--- src/rtl/cpu_pkg.sv ---
// rtl/cpu_pkg.sv - shared opcode, state, ALU encodings and instruction field positions
package cpu_pkg;

  typedef enum logic [3:0] {
    OP_ADD  = 4'h0,
    OP_SUB  = 4'h1,
    OP_AND  = 4'h2,
    OP_OR   = 4'h3,
    OP_ADDI = 4'h4,
    OP_BEQZ = 4'h8,
    OP_JMP  = 4'h9,
    OP_HALT = 4'hF
  } opcode_e;

  typedef enum logic [1:0] {
    ST_IDLE  = 2'd0,
    ST_FETCH = 2'd1,
    ST_EXEC  = 2'd2,
    ST_HALT  = 2'd3
  } state_e;

  localparam logic [1:0] ALU_ADD = 2'b00;
  localparam logic [1:0] ALU_SUB = 2'b01;
  localparam logic [1:0] ALU_AND = 2'b10;
  localparam logic [1:0] ALU_OR  = 2'b11;

  localparam int OP_MSB = 15;
  localparam int OP_LSB = 12;
  localparam int D_MSB  = 11;
  localparam int D_LSB  = 8;
  localparam int S_MSB  = 7;
  localparam int S_LSB  = 4;
  localparam int T_MSB  = 3;
  localparam int T_LSB  = 0;
  localparam int K_MSB  = 7;
  localparam int K_LSB  = 0;

endpackage

--- src/rtl/cpu_decode.sv ---
// rtl/cpu_decode.sv - combinational instruction-register decoder
// Fields an opcode does not use are held at zero so the datapath sees a quiet bus.
module cpu_decode
  import cpu_pkg::*;
(
  input  logic [15:0] ir_i,
  output logic [3:0]  ra1_o,
  output logic [3:0]  ra2_o,
  output logic [3:0]  wa_o,
  output logic [7:0]  imm_o,
  output logic        alu_src_o,
  output logic [1:0]  alu_ctrl_o,
  output logic        reg_we_o,
  output logic        is_beqz_o,
  output logic        is_jmp_o,
  output logic        is_halt_o,
  output logic        is_illegal_o
);

  logic [3:0] op, f_d, f_s, f_t;
  logic [7:0] f_k;

  assign op  = ir_i[OP_MSB:OP_LSB];
  assign f_d = ir_i[D_MSB:D_LSB];
  assign f_s = ir_i[S_MSB:S_LSB];
  assign f_t = ir_i[T_MSB:T_LSB];
  assign f_k = ir_i[K_MSB:K_LSB];

  always_comb begin
    ra1_o        = '0;
    ra2_o        = '0;
    wa_o         = '0;
    imm_o        = '0;
    alu_src_o    = 1'b0;
    alu_ctrl_o   = ALU_ADD;
    reg_we_o     = 1'b0;
    is_beqz_o    = 1'b0;
    is_jmp_o     = 1'b0;
    is_halt_o    = 1'b0;
    is_illegal_o = 1'b0;
    case (op)
      OP_ADD, OP_SUB, OP_AND, OP_OR: begin
        ra1_o      = f_s;
        ra2_o      = f_t;
        wa_o       = f_d;
        alu_ctrl_o = op[1:0];
        reg_we_o   = 1'b1;
      end
      OP_ADDI: begin
        ra1_o     = f_d;
        wa_o      = f_d;
        imm_o     = f_k;
        alu_src_o = 1'b1;
        reg_we_o  = 1'b1;
      end
      // Zero test is done by the ALU as rd + 0
      OP_BEQZ: begin
        ra1_o     = f_d;
        alu_src_o = 1'b1;
        is_beqz_o = 1'b1;
      end
      OP_JMP:  is_jmp_o  = 1'b1;
      OP_HALT: is_halt_o = 1'b1;
      default: is_illegal_o = 1'b1;
    endcase
  end

endmodule

--- src/rtl/cpu_ctrl.sv ---
// rtl/cpu_ctrl.sv - fetch/execute controller owning FSM, PC, IR and retired counter
module cpu_ctrl
  import cpu_pkg::*;
#(
  parameter int PC_W  = 8,
  parameter int CNT_W = 16
) (
  input  logic             CLK,
  input  logic             RST,
  input  logic             start,
  output logic             imem_req,
  output logic [PC_W-1:0]  imem_addr,
  input  logic             imem_valid,
  input  logic [15:0]      imem_rdata,
  output logic [3:0]       RA1,
  output logic [3:0]       RA2,
  output logic [3:0]       WA,
  output logic [7:0]       immediate,
  output logic             write_enable,
  output logic             ALUsrc,
  output logic [1:0]       ALUControl,
  input  logic             Zero,
  output logic             halted,
  output logic             illegal,
  output logic [CNT_W-1:0] retired
);

  state_e           state_q, state_d;
  logic [PC_W-1:0]  pc_q, pc_d;
  logic [15:0]      ir_q, ir_d;
  logic [CNT_W-1:0] ret_q, ret_d;

  logic dec_we, dec_beqz, dec_jmp, dec_halt, dec_illegal;
  logic [PC_W-1:0] k_sx;

  cpu_decode u_decode (
    .ir_i         (ir_q),
    .ra1_o        (RA1),
    .ra2_o        (RA2),
    .wa_o         (WA),
    .imm_o        (immediate),
    .alu_src_o    (ALUsrc),
    .alu_ctrl_o   (ALUControl),
    .reg_we_o     (dec_we),
    .is_beqz_o    (dec_beqz),
    .is_jmp_o     (dec_jmp),
    .is_halt_o    (dec_halt),
    .is_illegal_o (dec_illegal)
  );

  assign k_sx = PC_W'($signed(ir_q[K_MSB:K_LSB]));

  always_ff @(posedge CLK or posedge RST) begin
    if (RST) begin
      state_q <= ST_IDLE;
      pc_q    <= '0;
      ir_q    <= '0;
      ret_q   <= '0;
    end else begin
      state_q <= state_d;
      pc_q    <= pc_d;
      ir_q    <= ir_d;
      ret_q   <= ret_d;
    end
  end

  always_comb begin
    state_d = state_q;
    pc_d    = pc_q;
    ir_d    = ir_q;
    ret_d   = ret_q;
    case (state_q)
      ST_IDLE, ST_HALT: begin
        if (start) begin
          pc_d    = '0;
          ret_d   = '0;
          state_d = ST_FETCH;
        end
      end
      ST_FETCH: begin
        if (imem_valid) begin
          ir_d    = imem_rdata;
          state_d = ST_EXEC;
        end
      end
      ST_EXEC: begin
        if (dec_beqz && Zero) begin
          pc_d = pc_q + PC_W'(1) + k_sx;
        end else if (dec_jmp) begin
          pc_d = PC_W'(ir_q[K_MSB:K_LSB]);
        end else begin
          pc_d = pc_q + PC_W'(1);
        end
        if (ret_q != '1) begin
          ret_d = ret_q + CNT_W'(1);
        end
        state_d = dec_halt ? ST_HALT : ST_FETCH;
      end
      default: state_d = ST_IDLE;
    endcase
  end

  assign imem_req     = (state_q == ST_FETCH);
  assign imem_addr    = pc_q;
  assign write_enable = (state_q == ST_EXEC) && dec_we;
  assign illegal      = (state_q == ST_EXEC) && dec_illegal;
  assign halted       = (state_q == ST_HALT);
  assign retired      = ret_q;

endmodule

--- config.mk ---
export PLATFORM = asap7
export DESIGN_NAME = cpu_ctrl
export DESIGN_NICKNAME = d
export VERILOG_FILES = /design/src/rtl/cpu_pkg.sv /design/src/rtl/cpu_decode.sv /design/src/rtl/cpu_ctrl.sv
export SDC_FILE = /design/constraint.sdc
export NUM_CORES = 1
export LEC_CHECK = 0
export BUFFER_PORTS_ARGS = -buffer_cell BUFx4_ASAP7_75t_R
export CORE_UTILIZATION = 35
export CORNER = BC
export CTS_BUF_LIST = BUFx8_ASAP7_75t_R
export CTS_CLUSTER_SIZE = 30
export DETAILED_ROUTE_END_ITERATION = 6
export REMOVE_ABC_BUFFERS = 1
export SYNTH_ARGS = -nofsm -noshare
export SYNTH_HDL_FRONTEND = slang
export SYNTH_SLANG_ARGS = --single-unit
--- constraint.sdc ---
# times in ps, capacitances in fF
create_clock -name CLK -period 980 [get_ports CLK]
set_input_delay 98 -clock CLK [delete_from_list [all_inputs] [get_ports CLK]]
set_output_delay 98 -clock CLK [all_outputs]
set_load 0.5 [all_outputs]
# --- After elaboration in Yosys (flattened, before gate mapping) ---
# Cells that the tools add are included.
word_totals:
  wordCells: 58
  output_inout_bits: 51
  reg_bits: 42
classes:
  eq_ne: 14
  reduce_logical: 15
  muxes: 22
  addsub: 3
ops:
  columns: ["cell", "n"]
  rows:
  - ["two-way mux 16 bit", 2]
  - ["two-way mux 8 bit", 4]
  - ["one-hot mux 16 bit (2 select lines)", 1]
  - ["adder 16 x 1 -> 16 bit, second input constant", 1]
  - ["inequality test 16 bit, second input constant", 1]
  - ["one-hot mux 8 bit (2 select lines)", 1]
  - ["== test 4 bit, second input constant", 3]
  - ["adder 8 x 1 -> 8 bit, second input constant", 1]
  - ["adder 8 bit", 1]
  - ["== test 4 x 2 -> 1 bit, second input constant", 2]
  - ["two-way mux 2 bit", 4]
  - ["two-way mux 4 bit", 2]
  - ["one-hot mux 4 bit (2 select lines)", 1]
  - ["OR reduction 8 bit", 1]
  - ["two-way mux 1 bit", 6]
  - ["one-hot mux 2 bit (3 select lines)", 1]
  - ["AND reduction 2 bit", 3]
  - ["OR reduction 5 bit", 1]
  - ["== test 2 bit, second input constant", 2]
  - ["== test 4 x 1 -> 1 bit, second input constant", 1]
  - ["== test 4 x 3 -> 1 bit, second input constant", 1]
  - ["zero test 4 bit", 1]
  - ["inequality test 2 bit, second input constant", 2]
  - ["OR reduction 2 bit", 2]
  - ["other kinds (7)", 9]

# --- Longest topological paths before layout ---
# Gate-level depths: netlist (run 1).
logic_depth:
  depth_word: 5
  mapped_depth: 14

# --- Modules after synthesis ---
# Synthesis (run 1) repeated with hierarchy kept, for this count alone.
hier_totals:
  cells_unflattened: 349
  hier_area_um2: 44.804
by_module_without_submodules:
  columns: ["mod", "cells_each", "seq_area_each_um2", "area_each_um2", "n_inst"]
  rows:
  - ["cpu_ctrl", 307, 15.921, 40.328, 1]
  - ["cpu_decode", 42, 0.000, 4.476, 1]

# --- Worst setup path after synthesis (run 1) ---
# OpenSTA, ideal clock, no wires.
synth_timing:
  path_type: "flip-flop to flip-flop"
  startpoint: "reg pc_q[0] (netlist: imem_addr[0])"
  endpoint: "reg pc_q[7] (netlist: imem_addr[7])"
  setup_slack_ps: 655.9
  arrival_time_ps: 309.4
  required_ps: 965.2
  period_less_slack_ps: 324.1
  stages_incl_launch_ff: 14
  setup_time_ps: 14.8
  path_cell_list: "DFFASRHQNx1 -> BUFx2 -> XNOR2x2 -> FAx1 -> FAx1 -> BUFx2 -> OR2x2 -> OA21x2 -> OA31x2 -> OA31x2 -> OA211x2 -> XNOR2x2 -> AOI21x1 -> AO21x1"
synth_between:
  elab_chain_cells: 4
  word_cells_on_any_way: 5
synth_lines:
  columns: ["item", "line_no", "rtl"]
  rows:
  - ["start: declaration", "cpu_ctrl.sv:29", "logic [PC_W-1:0] pc_q, pc_d;"]
  - ["start signal: assignment", "cpu_ctrl.sv:61", "pc_q <= pc_d;"]
  - ["adder 8 x 1 -> 8 bit *", "cpu_ctrl.sv:88, cpu_ctrl.sv:92", null]
  - ["adder 8 bit / two-way mux 8 bit (equally long branches)", "cpu_ctrl.sv:88, cpu_ctrl.sv:89", null]
  - ["two-way mux 8 bit *", "cpu_ctrl.sv:87", "if (dec_beqz && Zero) begin"]
  - ["one-hot mux 8 bit (2 select lines) *", "cpu_ctrl.sv:72", "case (state_q)"]
# Mark *: on every way between the ends. The rest lies on a longest branch, timed or not.
# A chain may end at the register's enable or synchronous reset.

# --- Worst setup path in the final report (run 1) ---
# Ends and elaborated chain as after synthesis.

==> qor.csv, run 1 <==
metric;value;unit
outcome;completed;
Mapped Avg Cell Area;0.128;sq um
Leak Pwr;30.3;nW
maximum VDD drop;2.00;mV
global-route wire length before repair;1570;microns
post-CTS setup buffers;0;
CTS tree;built;
vias in the first global route;3280;
minimum clock period;366;ps
Period Utilization, post-route;0.373;
predominant post-synthesis flop cell;DFFASRHQNx1;
Util after Layout;0.446;
area leader, netlist;DFFASRHQNx1;
starting DRC count in detailed routing;62;
clock latency on the worst-skew pair;38;ps
Worst Clk Skew;2.82;ps
Resized cells post-CTS;0;
DRT Wirelength;989;microns
gr ovfl total;0;
CTS clock-pin slew for the worst setup and hold paths;13;ps
Yosys warnings;1;
Initial Util;0.361;
Rows;41;
Non-Filler Instances;527;
Synth Register Bits;42;
Worst setup SP type;register;
worst hold path type;reg -> reg;
fin nets;467;
Synth area leaders;DFFASRHQNx1 (35%), OA21x2 (5.9%), NAND2x1 (5.4%);
DRC;0;
vias per cell;6.68;
WL per Instance;1.88;microns
Post-Syn Instances;352;
Fin. Hold Viols;0;
DR pass1 iterations;3;
CP max FO;11;
share of cells above drive strength 1;0.344;
Area Overhead vs Synth;23.5;%
post-synthesis sequential area ratio;0.353;
Worst slew margin;0.300;
Worst EP required;1003;ps
PortBufs;71;
Post-Syn Area;45.1;sq um
via count;3519;
M3 WL;487;microns
share of synthesized registers carrying an async set or reset;1.00;
Detail Placement HPWL;743;microns
setup_tns;0;ps
crit path kind;reg -> reg;
DR top layer;M5;
Worst-Margin Slew;224;ps
Synth top area share;0.353;
Critical Path AT;389;ps
total CTS buffers;5;
Die Ht;13.4;microns
Crit path largest cell delay;67;ps
Post-CTS Hold Buffers;0;
WL M2;381;microns
die area;178;sq um
largest net degree at the start of global routing;43;
final RePlAce weighted congestion;0.539;
# IOs;72;
Total Power;0.427;mW
CP cell instances;XNOR2x2, FAx1, FAx1, OR4x1, OA21x2, OA31x2, OA31x2, OA211x2, XNOR2x2, AOI21x1, AO21x1;
final count of negative-setup-slack endpoints;0;
Max Slew Vio Count;0;
n_diodes;0;
clk buf depth;2;
Die Wd;13.4;microns
Fmax;2730;MHz
clk root buf;BUFx8;
All-Layer GR Usage;0.0679;
PwrDens;7670;nW/um^2
unrepaired setup endpoints after global routing;no;
H-tree depth;2;
CP Capture Type;register;
clock sink count;42;
placed cell count;519;
CP max stage cell;DFFASRHQNx1;
Core Region;125;sq um
number of max-cap violations;0;
M4 wire length;83;microns
Unique masters post-synth;36;
Post-DRT Antenna Nets;0;
power breakdown:
group          internal (mW)  total [mW]  switching, mW  leakage (nW)
sequential            0.0818       0.128         0.0461          4.64
clock                 0.0287      0.0517         0.0230          1.01
combinational          0.139       0.248          0.109          24.6
total                  0.249       0.427          0.178          30.3
layout make-up:
cell class	count	area, sq um
clock buffer	6	1.05
clock inverter	2	0.146
fill	700	69.2
inverter	48	2.10
multi-input combinational	233	25.0
sequential	42	15.9
tap	82	2.39
tie	42	1.84
timing repair buffer	72	7.33
cells by family (layout without fill, tap and decap cells):
kind of cell | after synthesis | count (layout) | share of synthesized area
AO/OA/AOI/OAI | 105 | 105 | 0.265
XOR/XNOR | 13 | 13 | 0.0462
adder cells (fa/ha/maj) | 5 | 5 | 0.0178
buffers and inverters | 76 | 128 | 0.0933
flip-flops | 42 | 42 | 0.353
other | 1 | 42 | 0.000969
AND/OR/NAND/NOR | 110 | 110 | 0.224
metrics by stage:
step | hold slack, ps | instance area (sq um) | setup slack [ps]
6_report | 42.5 | 55.7 | 614
5_1_grt | 44.2 | 55.7 | 604
4_1_cts | 42.8 | 55.7 | 617
3_5_place_dp | 42.5 | 54.5 | 620
3_3_place_gp | 42.3 | 54.5 | 623
2_1_floorplan | 40.7 | 44.8 | 635
layer usage:
metal  vias up  GRT usage
M1        1340          -
M2        1939      0.148
M3         190      0.138
M4          50     0.0235
M5           0     0.0220
M6           0          0
M7           -          0
flip-flops by register name (all words and copies together), names as in the netlist:
register,count
imem_addr,8
state_q,2
ir_q,16
retired,16
worst max-delay path, delay by kind of cell, from the launching register on:
kind	cells	cell delay [ps]
flops	1	67
compound gates	6	97
fa+ha+maj	2	94
simple gates	1	35
xor+xnor	2	58
worst paths after layout:
kind	from	end	slack, ps	depth (start not counted)
worst min register to register	retired[5]$_DFFE_PP0P_	retired[5]$_DFFE_PP0P_	43	1
min in group asynchronous	RST	retired[2]$_DFFE_PP0P_	91	3
worst max-delay path	imem_addr[0]$_DFFE_PP0P_	imem_addr[7]$_DFFE_PP0P_	614	11
worst min-delay path	retired[5]$_DFFE_PP0P_	retired[5]$_DFFE_PP0P_	43	1
worst max register to register	imem_addr[0]$_DFFE_PP0P_	imem_addr[7]$_DFFE_PP0P_	614	11
max in group asynchronous	RST	ir_q[3]$_DFFE_PP0P_	862	3
cells in the final DEF (no fill, tap or decap), drive strengths merged:
cell type  instances
AOI21              4
XNOR2             12
OR4               11
AND2               8
OA21              26
INV               50
AND4               5
OA211              6
AOI22              3
NOR2              22
AO221              4
OR5                3
OA31               3
FA                 2
AO32               9
OR3               13
NAND3              1
XOR2               1
OAI21             12
AND5               1
OR2                8
MAJ                3
BUF               78
TIEHI             42
OAI22              7
OA222              1
AND3               9
DFFASRHQN         42
NAND2             29
AO211              1
AO21              29
cells in the mapped netlist, types with 2 or more instances:
| cell | count |
|---|---|
| DFFASRHQNx1 | 42 |
| OA21x2 | 26 |
| INVx1 | 48 |
| OAI21x1 | 12 |
| AND2x2 | 8 |
| NAND2x1 | 28 |
| BUFx2 | 27 |
| MAJx2 | 3 |
| NOR2x1 | 22 |
| AO21x1 | 27 |
| AND4x1 | 5 |
| OR4x1 | 10 |
| XNOR2x2 | 12 |
| AOI22x1 | 3 |
| OA211x2 | 6 |
| OA31x2 | 3 |
| AO221x1 | 4 |
| OAI22x1 | 7 |
| AOI21x1 | 4 |
| FAx1 | 2 |
| AND3x1 | 9 |
| OR3x1 | 12 |
| OR2x2 | 8 |
| AO32x1 | 9 |
| OR5x1 | 3 |
| AO21x2 | 2 |
Note: power is estimated with default switching activity, not from simulation.
==> run 2, diff against run 1 <==
==> constraint.sdc (replaced) <==
# times in ps, capacitances in fF
create_clock -name CLK -period 320 [get_ports CLK]
set_input_delay 32 -clock CLK [delete_from_list [all_inputs] [get_ports CLK]]
set_output_delay 32 -clock CLK [all_outputs]
set_load 0.5 [all_outputs]
==> qor.csv, run 2 (synthesis results as in run 1) <==
metric;value;unit;change
area of the multi-input gates;25.0;sq um;unchanged
Area Overhead vs Synth;26.2;%;was 23.5%
clock sink count;42;;unchanged
Detail Placement HPWL;779;microns;was 743 microns
minimum clock period;307;ps;was 366 ps
Switching Fraction;0.414;;was 0.417
number of max-cap violations;0;;unchanged
Util after Layout;0.456;;was 0.446
Most Crowded Layer GR;M2;;unchanged
setup_tns;0;ps;unchanged
global-route wire length before repair;1610;microns;was 1570 microns
vias per cell;6.66;;was 6.68
P_int;0.782;mW;was 0.249 mW
unrepaired setup endpoints after global routing;no;;unchanged
post-CTS setup buffers;0;;unchanged
largest net degree at the start of global routing;35;;was 43
CTS tree;built;;unchanged
clock latency on the worst-skew pair;38;ps;about the same
Worst-Margin Slew;106;ps;was 224 ps
n_diodes;0;;unchanged
CP max FO;9;;was 11
outcome;completed;;unchanged
H-tree depth;2;;unchanged
crit path to;imem_addr[7]$_DFFE_PP0P_;;unchanged
Leak Pwr;32.0;nW;was 30.3 nW
DRC;0;;unchanged
M2 Use GR;0.156;;was 0.148
Worst slew margin;0.669;;was 0.300
share of cells above drive strength 1;0.364;;was 0.344
Seq. cell area;15.9;sq um;unchanged
CTS clock-pin slew for the worst setup and hold paths;15;ps;was 13 ps
WL per Instance;1.88;microns;about the same
Critical Path AT;330;ps;was 389 ps
DRT Wirelength;1020;microns;was 989 microns
Worst Clk Skew;2.86;ps;was 2.82 ps
setup ws final;13.1;ps;was 614 ps
M4 wire length;81;microns;was 83 microns
DP Worst Slack;10.4;ps;was 620 ps
PwrDens;23400;nW/um^2;was 7670 nW/um^2
fillers;691;;was 700
Rows;41;;unchanged
clk buf depth;2;;unchanged
crit path kind;reg -> reg;;unchanged
Worst setup SP type;register;;unchanged
Fmax;3260;MHz;was 2730 MHz
die area;178;sq um;unchanged
M3 WL;510;microns;was 487 microns
final RePlAce weighted congestion;0.562;;was 0.539
gr ovfl total;0;;unchanged
r2r startpoint;imem_addr[0]$_DFFE_PP0P_;;unchanged
starting DRC count in detailed routing;73;;was 62
Post-DRT Antenna Nets;0;;unchanged
GR Util M3;0.144;;was 0.138
Die Wd;13.4;microns;unchanged
M4 Track Usage GR;0.0197;;was 0.0235
final count of negative-setup-slack endpoints;0;;unchanged
Core Region;125;sq um;unchanged
Period Utilization, post-route;0.959;;was 0.373
most frequent cells in the layout;BUFx4 (71), INVx1 (49), DFFASRHQNx1 (42), TIEHIx1 (42), NAND2x1 (28);;unchanged
total CTS buffers;5;;unchanged
worst hold path type;in -> reg;;was reg -> reg
Fin. Hold Viols;0;;unchanged
worst reg-to-reg path cell count;12;;was 11
WL M2;390;microns;was 381 microns
fin nets;481;;was 467
Gate power share;0.599;;was 0.580
Max Slew Vio Count;0;;unchanged
# IOs;72;;unchanged
All-Layer GR Usage;0.0699;;was 0.0679
clk root buf;BUFx8;;unchanged
maximum VDD drop;5.30;mV;was 2.00 mV
FF-to-FF End;imem_addr[7]$_DFFE_PP0P_;;unchanged
CP Capture Type;register;;unchanged
Die Ht;13.4;microns;unchanged
via count;3605;;was 3519
Reg power frac;0.282;;was 0.299
vias in the first global route;3296;;was 3280
Initial Util;0.361;;unchanged
clock share of power;0.119;;was 0.121
PortBufs;71;;unchanged
DR pass1 iterations;3;;unchanged
reg-to-reg slack, setup;13;ps;was 614 ps
Psw;0.554;mW;was 0.178 mW
Worst EP required;343;ps;was 1003 ps
crit path launch;imem_addr[0]$_DFFE_PP0P_;;unchanged
most common cell after layout, fill and taps aside;BUFx4;;unchanged
==> run 2: layout make-up <==
cell class                      count  share of cell area
Tap cell                           82              0.0420
Clock inverter                      2             0.00256
Clock buffer                        6              0.0184
Inverter                           48              0.0369
Sequential cell                    42               0.279
Tie cell                           42              0.0322
Timing Repair Buffer               86               0.150
Multi-Input combinational cell    233               0.438
==> run 2: worst min path at each step <==
stage | to | slack (ps) | cells after the start | startpoint
2_1_floorplan | ir_q[10]$_DFFE_PP0P_ | 37 | 1 | imem_rdata[10]
3_3_place_gp | retired[9]$_DFFE_PP0P_ | 42 | 1 | retired[9]$_DFFE_PP0P_
3_5_place_dp | retired[5]$_DFFE_PP0P_ | 43 | 1 | retired[5]$_DFFE_PP0P_
4_1_cts | ir_q[5]$_DFFE_PP0P_ | 13 | 2 | imem_rdata[5]
5_1_grt | ir_q[14]$_DFFE_PP0P_ | 11 | 2 | imem_rdata[14]
6_report | ir_q[14]$_DFFE_PP0P_ | 12 | 2 | imem_rdata[14]
==> run 2: power groups by stage <==
stage,Clock [mW],Combinational (mW),Sequential [mW]
CTS,0.162,0.803,0.377
finish,0.159,0.800,0.377
global route,0.168,0.835,0.384
detailed placement,0,0.801,0.381
floorplan,0,0.600,0.374
global placement,0,0.797,0.379
==> run 2: through the flow <==
stage / instance area (sq um) / power, mW / hold slack, ps / cells
finish: 57.0 / 1.34 / 12.4 / 541
global route: 57.0 / 1.39 / 11.4 / 541
CTS: 57.0 / 1.34 / 13.2 / 541
detailed placement: 55.8 / 1.18 / 42.6 / 533
global placement: 55.8 / 1.18 / 42.2 / 533
floorplan: 44.8 / 0.974 / 36.9 / 365
==> run 2: critical path, cell delays in order, from the launching register on <==
cell	delay, ps
DFFASRHQNx1	45
BUFx3	23
NAND2x1	13
FAx1	25
FAx1	36
BUFx3	24
AND3x1	19
OA31x2	23
OA31x2	19
OA211x2	20
XNOR2x2	25
AOI21x1	8
AO21x1	13
==> run 2: repair_timing <==
action / in CTS / in global routing
setup endpoints to repair: 0 / 1
gates resized for setup: 0 / 0
hold buffers: 0 / 0
==> run 2: layer usage <==
layer / vias to the layer above / part of all wire
M7: - / 0
M6: 0 / 0
M5: 0 / 0.034
M4: 43 / 0.080
M3: 202 / 0.50
M2: 1992 / 0.38
M1: 1368 / -
